### src/rtl/sac_dualrail_fifo.sv
`default_nettype none
// ============================================================================
// sac_dualrail_fifo : clocked words buffered in a FIFO, emitted on a W-bit
//                     dual-rail four-phase return-to-zero channel
// Revision          : 1.0
// ============================================================================
module sac_dualrail_fifo #(
  parameter int           W           = 8,
  parameter int           DEPTH       = 4,
  parameter int           SYNC_STAGES = 2,
  parameter bit           IGNORE_ACK  = 1'b0,
  parameter int           HOLD_CYC    = 2,
  parameter bit           RESET_TOKEN = 1'b0,
  parameter logic [W-1:0] RESET_VAL   = '0
) (
  input  logic         ck,
  input  logic         rst_b,
  input  logic [W-1:0] a,
  input  logic         en,
  output logic         full,
  output logic         ovf,
  output logic [W-1:0] z_d0,
  output logic [W-1:0] z_d1,
  input  logic         z_ack
);

  localparam int AW = $clog2(DEPTH);
  localparam int CW = $clog2(DEPTH + 1);
  localparam int HW = (HOLD_CYC > 1) ? $clog2(HOLD_CYC) : 1;

  typedef enum logic [1:0] {
    S_IDLE  = 2'd0,
    S_DRIVE = 2'd1,
    S_RTZ   = 2'd2
  } state_t;

  logic [W-1:0]           mem_q [DEPTH];
  logic [W-1:0]           mem_d [DEPTH];
  logic [AW-1:0]          wr_ptr_q, wr_ptr_d;
  logic [AW-1:0]          rd_ptr_q, rd_ptr_d;
  logic [CW-1:0]          count_q, count_d;
  logic                   full_q, full_d;
  logic                   ovf_q, ovf_d;
  logic [SYNC_STAGES-1:0] sync_q, sync_d;
  state_t                 state_q, state_d;
  logic [HW-1:0]          hold_q, hold_d;
  logic [W-1:0]           z_d0_q, z_d0_d;
  logic [W-1:0]           z_d1_q, z_d1_d;

  logic w_wr;
  logic w_pop;
  logic w_ack_s;
  logic w_hold_done;
  logic w_fwd_ok;
  logic w_rtz_ok;

  assign w_ack_s     = sync_q[SYNC_STAGES-1];
  assign w_hold_done = (hold_q == HW'(HOLD_CYC - 1));
  // In timed mode the hold counter stands in for both acknowledge edges.
  assign w_fwd_ok    = IGNORE_ACK ? w_hold_done : w_ack_s;
  assign w_rtz_ok    = IGNORE_ACK ? w_hold_done : !w_ack_s;
  assign w_wr        = en && !full_q;

  always_comb begin
    state_d = state_q;
    hold_d  = hold_q;
    z_d0_d  = z_d0_q;
    z_d1_d  = z_d1_q;
    w_pop   = 1'b0;
    case (state_q)
      S_IDLE: begin
        if (count_q != '0) begin
          w_pop   = 1'b1;
          state_d = S_DRIVE;
          hold_d  = '0;
        end
      end
      S_DRIVE: begin
        if (w_fwd_ok) begin
          z_d0_d  = '0;
          z_d1_d  = '0;
          state_d = S_RTZ;
          hold_d  = '0;
        end else begin
          hold_d = HW'(hold_q + 1'b1);
        end
      end
      S_RTZ: begin
        if (w_rtz_ok) begin
          hold_d = '0;
          if (count_q != '0) begin
            w_pop   = 1'b1;
            state_d = S_DRIVE;
          end else begin
            state_d = S_IDLE;
          end
        end else begin
          hold_d = HW'(hold_q + 1'b1);
        end
      end
      default: begin
        state_d = S_IDLE;
        z_d0_d  = '0;
        z_d1_d  = '0;
        hold_d  = '0;
      end
    endcase
    if (w_pop) begin
      z_d1_d = mem_q[rd_ptr_q];
      z_d0_d = ~mem_q[rd_ptr_q];
    end
  end

  always_comb begin
    mem_d = mem_q;
    if (w_wr) begin
      mem_d[wr_ptr_q] = a;
    end
    wr_ptr_d = w_wr  ? AW'(wr_ptr_q + 1'b1) : wr_ptr_q;
    rd_ptr_d = w_pop ? AW'(rd_ptr_q + 1'b1) : rd_ptr_q;
    count_d  = CW'(count_q + CW'(w_wr) - CW'(w_pop));
    full_d   = (count_d == CW'(DEPTH));
    ovf_d    = ovf_q || (en && full_q);
    sync_d   = SYNC_STAGES'({sync_q, z_ack});
  end

  always_ff @(posedge ck or negedge rst_b) begin
    if (!rst_b) begin
      for (int i = 0; i < DEPTH; i++) begin
        mem_q[i] <= (RESET_TOKEN && (i == 0)) ? RESET_VAL : '0;
      end
      wr_ptr_q <= AW'(RESET_TOKEN ? 1 : 0);
      rd_ptr_q <= '0;
      count_q  <= CW'(RESET_TOKEN ? 1 : 0);
      full_q   <= 1'b0;
      ovf_q    <= 1'b0;
      sync_q   <= '0;
      state_q  <= S_IDLE;
      hold_q   <= '0;
      z_d0_q   <= '0;
      z_d1_q   <= '0;
    end else begin
      mem_q    <= mem_d;
      wr_ptr_q <= wr_ptr_d;
      rd_ptr_q <= rd_ptr_d;
      count_q  <= count_d;
      full_q   <= full_d;
      ovf_q    <= ovf_d;
      sync_q   <= sync_d;
      state_q  <= state_d;
      hold_q   <= hold_d;
      z_d0_q   <= z_d0_d;
      z_d1_q   <= z_d1_d;
    end
  end

  assign full = full_q;
  assign ovf  = ovf_q;
  assign z_d0 = z_d0_q;
  assign z_d1 = z_d1_q;

endmodule
`default_nettype wire

### config.mk
export PLATFORM = asap7
export DESIGN_NAME = sac_dualrail_fifo
export DESIGN_NICKNAME = d
export VERILOG_FILES = /design/src/rtl/sac_dualrail_fifo.sv
export SDC_FILE = /design/constraint.sdc
export NUM_CORES = 1
export LEC_CHECK = 0
export BUFFER_PORTS_ARGS = -buffer_cell BUFx2_ASAP7_75t_R
export CAP_MARGIN = 15
export CORE_MARGIN = 0.75
export CORE_UTILIZATION = 45
export CORNER = WC
export CTS_BUF_LIST = BUFx2_ASAP7_75t_R
export DETAILED_ROUTE_END_ITERATION = 8
export PLACE_DENSITY = 0.67
export SLEW_MARGIN = 20
export SYNTH_ARGS = -nofsm -noshare
export SYNTH_HDL_FRONTEND = slang
export SYNTH_SLANG_ARGS = --single-unit
export TNS_END_PERCENT = 5
### constraint.sdc
# times in ps, capacitances in fF
create_clock -name ck -period 1242 [get_ports ck]
set_input_delay 124.2 -clock ck [delete_from_list [all_inputs] [get_ports ck]]
set_output_delay 124.2 -clock ck [all_outputs]
set_load 5 [all_outputs]
Yosys cells after proc, flatten, opt, wreduce, memory -nomap -nowiden
Index checks and enable logic that the tools add are counted.
- register bits: 61
- input bits: 12
- output and inout port bits: 18
- word-level logic and storage cells: 59
- $add $sub $neg: 4
- $lt $le $gt $ge: 3
- eq/ne operators: 8
- multiplexer cells: 18
- bitwise logic cells: 3
- reductions and logical operators: 10
- operators with widths (cell ; number):
    2-to-1 mux 8 bit ; 6
    bitwise mux 32 bit ; 1
    binary-select mux 8 bit (select 2 bit) ; 1
    demux 8 bit (select 2 bit) ; 1
    case mux 8 bit (2 select lines) ; 1
    NOT 8 bit ; 1
    >= comparator 3 bit, second input constant ; 2
    2-to-1 mux 2 bit ; 3
    inequality test 2 bit, second input constant ; 3
    NOT 2 -> 3 bit ; 2
    case mux 2 bit (3 select lines) ; 1
    adder 2 x 1 -> 2 bit, second input constant ; 2
    adder 3 x 1 -> 3 bit ; 1
    equality test 3 bit, second input constant ; 1
    logical AND 1 bit ; 3
    < comparator 3 x 1 -> 1 bit, second input constant ; 1
    2-to-1 mux 1 bit ; 3
    inequality test 3 bit, second input constant ; 1
    AND reduction 3 bit ; 1
    nonzero test 3 bit ; 1
    subtractor 3 x 1 -> 3 bit ; 1
    equality test 2 x 1 -> 1 bit, second input constant ; 1
    equality test 2 bit, second input constant ; 1
    logical NOT 2 bit ; 1
    other kinds (6) ; 6

Depth between registers and ports, before layout
Gate-level depths: netlist of the first run.
- depth after elaboration: 6
- mapped depth: 9

Worst setup path after synthesis of the first run
OpenSTA, ideal clock, no wires.
- path kind: register -> register
- from: register count_q[1]
- to: register full_q (netlist: full)
- arrival time: 486.8 ps
- required time: 1206.2 ps
- setup slack: 719.4 ps
- stages on the path, launching flop included: 10
- buffers on the path: 1
- period minus slack after synthesis: 522.6 ps
- cells stage by stage: DFFASRHQNx1 AND3x1 OR3x2 BUFx6f AO21x1 FAx1 XNOR2x2 XNOR2x2 NAND2x1 NOR2x2
- word-level cells in the longest chain between the ends: 6
- elaborated cells on any way between the ends: 7
- those cells by class: add/sub: 2; eq/ne: 1; mux: 3; reduce/logical: 1
- ends and longest elaborated chain (element ; RTL line ; source):
    from (decl) ; 41 ; logic [CW-1:0] count_q, count_d;
    from (signal assigned) ; 134 ; count_q <= CW'(RESET_TOKEN ? 1 : 0);
    from (signal assigned) ; 146 ; count_q <= count_d;
    nonzero test 3 bit ; 72, 91 ;
    2-to-1 mux 1 bit ; 72, 91 ;
    2-to-1 mux 1 bit ; 89 ; if (w_rtz_ok) begin
    case mux 1 bit (2 select lines) ; 70 ; case (state_q)
    subtractor 3 x 1 -> 3 bit (*) ; 121 ; count_d = CW'(count_q + CW'(w_wr) - CW'(w_pop));
    net count_d[2] ; 41 ;
    equality test 3 bit (*) ; 122 ; full_d = (count_d == CW'(DEPTH));
    net full_d ; 42 ; logic full_q, full_d;
    to (signal assigned) ; 147 ; full_q <= full_d;
    to (decl) ; 42 ;
Mark *: on every way through the listed nets, which the timed path passes. The rest lies on a longest branch.
A chain may end at the register's enable or synchronous reset.

Final worst setup path of the first run
Same ends and word-level chain as after synthesis.

==> qor.csv, run 1 <==
metric;value;unit
row_count;36;
cts_buffer_depth;2;
chipWidth;11.3;um
cts_setup_buffers;0;
drv_slew;0;
crit_end;full;
synth_ff_type;DFFASRHQNx1;
finalClockSkew;9.15;ps
avgSynthCellArea;0.156;um^2
syn-cell-area;43.6;um^2
ctsResizeCount;0;
grt_usage;6.88;%
grt_util_m3;13.4;%
cts_tree;done;
top_usage_layer;M2;
initial_utilization;45.7;%
regArea;23.1;um^2
drc;0;
ys_top_cells_by_area;DFFASRHQNx1, NAND2x1, NOR2x1, OA21x2, AO21x1;
gp_congestion;0.511;
ys_async_sr_fraction;100;%
hpwl;459;um
h-tree-depth;3;
viasPerCell;5.76;
power_density;4770;nW/um^2
crit_path_start_kind;flip-flop;
first_iter_violations;72;
dr_wl_m3;322;um
vdd_drop_max;1.60;mV
grt_pass1_wl;1100;um
r2r_slack;678;ps
status;completed;
yosysTopAreaCell;DFFASRHQNx1;
final_nets;380;
drt_pre_antenna_iters;3;
rsz0062_at_grt;no;
min_from;z_ack;
dieArea;129;um^2
synth_warnings;1;
r2r_cells;9;
antenna_cells;0;
cts_root_buf;BUFx2;
worst_setup_path_end_kind;flip-flop;
hold_class;in -> reg;
synth_commonest_cells;DFFASRHQNx1, INVx1, NAND2x1;
grt_max_degree;39;
r2r_start;count_q[1];
grt.m4_usage;2.22;%
routedWlPerCell;1.48;um
postPlaceCellArea;48.4;um^2
multi_input_area;16.3;um^2
period_needed;564;ps
clock_sinks;61;
wl_m2;265;um
wirelength;658;um
use_m2;15.9;%
core-area;95.5;um^2
grt_pass1_vias;2343;
synth.most_common_cell;DFFASRHQNx1;
p_leak;402;nW
clk_latency;93;ps
ys_seq_elements;61;
synth_seq_area_share;53.0;%
wl_m4;52;um
cts_buffers;9;
startpoint;count_q[1];
worstMarginPinSlew;233;ps
vias;2558;
syn_inst;279;
cap_violations;0;
total_power;238;uW
timing.critical_path.arrival;638;ps
hold-worst-slack;22.6;ps
fin_area;49.8;um^2
setup_ws;678;ps
min_delay_path_depth;1;
crit_fanout;14;
ant_nets;0;
slew_headroom;27.3;%
setup_violations;0;
min_period_over_period;45.4;%
timing.rr.end;full;
gr-total-overflow;0;
io_pins;30;
worstPathRequired;1315;ps
clock.fmax;1770;MHz
path_class;reg -> reg;
clkTransAtPathRegs;50;ps
ctsHoldBuffers;0;
place_ws;679;ps
layout-drive-gt1-share;29.6;%
fillCellCount;512;
syn_to_final_growth;14.1;%
portBuffers;29;
hold_viol;0;
ys_types;29;
synth_top_area_share;53.0;%
die_h;11.3;um
tns;0;ps
## how the worst min path moves through the flow
stage	endpoint	slack, ps
after global placement	sync_q[1]	69
after global routing	sync_q[0]	13
after floorplan	sync_q[1]	67
final	sync_q[0]	23
after detailed placement	sync_q[1]	69
after CTS	sync_q[0]	20
## worst max-delay path, cell delays in order (launching register included)
cell and delay [ps]:
DFFASRHQNx1 124, AND3x1 42, OR3x2 99, XNOR2x2 62
NOR2x1 20, FAx1 43, XNOR2x2 67, XNOR2x2 47
NAND2x1 21, NOR2x2 17
## flip-flops by register name, indices dropped and copies added (netlist names)
| name | cells |
|---|---|
| z_d0 | 8 |
| mem_q | 32 |
| wr_ptr_q | 2 |
| sync_q | 2 |
| state_q | 2 |
| ovf | 1 |
| full | 1 |
| count_q | 3 |
| rd_ptr_q | 2 |
| z_d1 | 8 |
## layout make-up
type / instances / area share (%)
repair buffers: 33 / 5.12
flip-flops and latches: 61 / 46.4
well taps: 72 / 4.22
tie cells: 61 / 5.36
clock buffers: 10 / 1.46
inverters: 42 / 3.78
clock inverters: 6 / 0.791
multi-input cells: 159 / 32.8
## cells in the final DEF, fill, tap and decap left out, drive strengths merged
| master | synthesis | final |
|---|---|---|
| OA21 | 24 | 24 |
| TIEHI | 1 | 61 |
| BUF | 16 | 43 |
| XNOR2 | 8 | 8 |
| NAND2 | 32 | 32 |
| INV | 42 | 48 |
| NOR2 | 31 | 31 |
| AO21 | 29 | 29 |
| DFFASRHQN | 61 | 61 |
| XOR2 | 1 | 1 |
| OAI22 | 8 | 8 |
| FA | 1 | 1 |
| OR2 | 1 | 1 |
| OA211 | 15 | 15 |
| AND3 | 2 | 2 |
| AND4 | 2 | 2 |
| AND2 | 1 | 1 |
| OAI21 | 1 | 1 |
| OR3 | 3 | 3 |
## per-layer routing
metal	vias to the layer above	share of wire, %
M7	-	0
M6	0	0
M3	112	49
M4	24	7.9
M1	999	-
M5	0	2.6
M2	1423	40
## kinds of logic (layout without fill, tap and decap cells)
kind of cell / Yosys count / in the layout / share of synthesized area, %
adder cells (fa/ha/maj): 1 / 1 / 0.468
other: 1 / 61 / 0.100
flip-flops: 61 / 61 / 53.0
buffers and inverters: 58 / 91 / 9.46
AO/OA/AOI/OAI: 77 / 77 / 18.5
AND/OR/NAND/NOR: 72 / 72 / 15.1
XOR/XNOR: 9 / 9 / 3.37
## power breakdown
part | switching, mW | internal, mW | total [mW]
Sequential | 0.0160 | 0.0756 | 0.0918
Combinational | 0.0631 | 0.0589 | 0.122
Clock | 0.0162 | 0.00755 | 0.0238
Total | 0.0953 | 0.142 | 0.238
## per-stage QoR
step           utilization [%]  std cells
3_3_place_gp              50.7        426
5_1_grt                   52.1        444
3_5_place_dp              50.7        426
6_report                  52.1        444
4_1_cts                   51.8        442
2_1_floorplan                -        339
No activity file was read; power rests on OpenSTA's default activity.
==> run 2, diff against run 1 <==
==> constraint.sdc (replaced) <==
# times in ps, capacitances in fF
create_clock -name ck -period 555 [get_ports ck]
set_input_delay 55.5 -clock ck [delete_from_list [all_inputs] [get_ports ck]]
set_output_delay 55.5 -clock ck [all_outputs]
set_load 5 [all_outputs]
==> qor.csv, run 2 (synthesized netlist as in run 1, its figures left out) <==
metric;value;unit
crit_cells;9;
clkTransAtPathRegs;53;ps
rsz0062_at_grt;no;
slew_headroom;19.7;%
hold-worst-slack;1.90;ps
antenna_cells;0;
startpoint;count_q[1];
grt_pass1_wl;1130;um
layout_common_cells;DFFASRHQNx1, TIEHIx1, BUFx2, INVx1, NAND2x1;
gp_congestion;0.533;
hold_viol;0;
clock.fmax;1980;MHz
cts_buffer_depth;2;
r2r_cells;9;
syn_to_final_growth;16.6;%
use_m2;15.8;%
ctsResizeCount;0;
period_needed;504;ps
grt_util_m3;14.0;%
grt.m4_usage;2.48;%
dieArea;129;um^2
top_usage_layer;M2;
die_h;11.3;um
r2r_slack;51;ps
drv_slew;0;
cpMaxStageDelayCell;DFFASRHQNx1;
cap_violations;0;
h-tree-depth;3;
routedWlPerCell;1.44;um
row_count;36;
vias;2627;
worstMarginPinSlew;257;ps
portBuffers;29;
crit_family;XOR/XNOR gates;
worst-path-buf-inv;0;
drc;0;
cts_root_buf;BUFx2;
setup_violations;0;
hpwl;456;um
initial_utilization;45.7;%
final_nets;394;
grt_max_degree;49;
power_density;10500;nW/um^2
worst_setup_path_end_kind;flip-flop;
min_period_over_period;90.9;%
cts_buffers;9;
clk_latency;96;ps
io_pins;30;
crit_path_start_kind;flip-flop;
path_class;reg -> reg;
chipWidth;11.3;um
crit_top_cell;XNOR2x2;
cp_slowest_stage_delay;124;ps
tns;0;ps
timing.rr.end;full;
crit_fanout;3;
worstPathRequired;631;ps
grt_pass1_vias;2506;
ant_nets;0;
first_iter_violations;32;
crit_end;full;
layout-drive-gt1-share;32.1;%
drt_pre_antenna_iters;4;
core-area;95.5;um^2
r2r_start;count_q[1];
clock_sinks;61;
regMostFlops;mem_q;
timing.critical_path.arrival;581;ps
gr-total-overflow;0;
wirelength;658;um
grt_usage;7.05;%
status;completed;
largest_reg_flops;32;
worstPathCellList;AND3x1 -> OR3x2 -> XNOR2x2 -> NOR2x1 -> FAx1 -> XNOR2x2 -> XNOR2x2 -> NAND2x1 -> NOR2x2;
viasPerCell;5.74;
hold_class;in -> async;
vdd_drop_max;3.14;mV
p_leak;416;nW
cts_tree;done;
finalClockSkew;9.65;ps
==> run 2: worst min path at each step <==
stage,from,endpoint,slack (ps),depth (start not counted)
after CTS,z_ack,sync_q[0],0.9,3
final,rst_b,mem_q[24],2,2
after floorplan,rst_b,count_q[0],27,0
after global placement,z_ack,sync_q[0],62,1
after global routing,a[5],mem_q[29],2,3
after detailed placement,z_ack,sync_q[0],62,1
==> run 2: where the power goes <==
group          total, mW  internal [mW]  switching (mW)
logic              0.274          0.133           0.141
registers          0.205          0.169          0.0355
clock network     0.0564         0.0180          0.0384
total              0.536          0.320           0.215
==> run 2: metrics by stage <==
stage / area, um^2 / power (mW) / util, % / cells / worst slack, ps
after global placement: 48.5 / 0.477 / 50.7 / 427 / 63.3
after floorplan: 46.3 / 0.461 / - / 339 / 32.4
final: 50.9 / 0.536 / 53.3 / 458 / 50.6
after CTS: 50.5 / 0.538 / 52.9 / 455 / 50.4
after global routing: 50.9 / 0.561 / 53.3 / 458 / 38.0
after detailed placement: 48.5 / 0.482 / 50.7 / 427 / 52.7
==> run 2: cell type report <==
type | count | area [um^2]
clock inverter | 6 | 0.467
tap | 72 | 2.10
timing repair buffer | 47 | 3.56
inverter | 42 | 1.88
sequential | 61 | 23.1
clock buffer | 10 | 0.729
multi-input combinational | 159 | 16.3
fill | 532 | 44.7
tie | 61 | 2.67
==> run 2: timing repair <==
action                                 in CTS  in global routing
endpoints found under the hold margin      78                  1
hold buffers                               12                  1
setup buffers                               0                  0
==> run 2: routing by layer <==
| layer | vias to the layer above | routed length, um |
|---|---|---|
| M6 | 0 | 0 |
| M4 | 21 | 53 |
| M2 | 1470 | 264 |
| M1 | 1027 | - |
| M3 | 109 | 322 |
| M5 | 0 | 17 |
| M7 | - | 0 |
==> run 2: worst register-to-register path, delay by kind of cell (launching register included) <==
family	cells	stage delay, ps
XOR/XNOR	3	163
adder cells (fa/ha/maj)	1	42
flip-flops	1	124
AND/OR/NAND/NOR	5	157
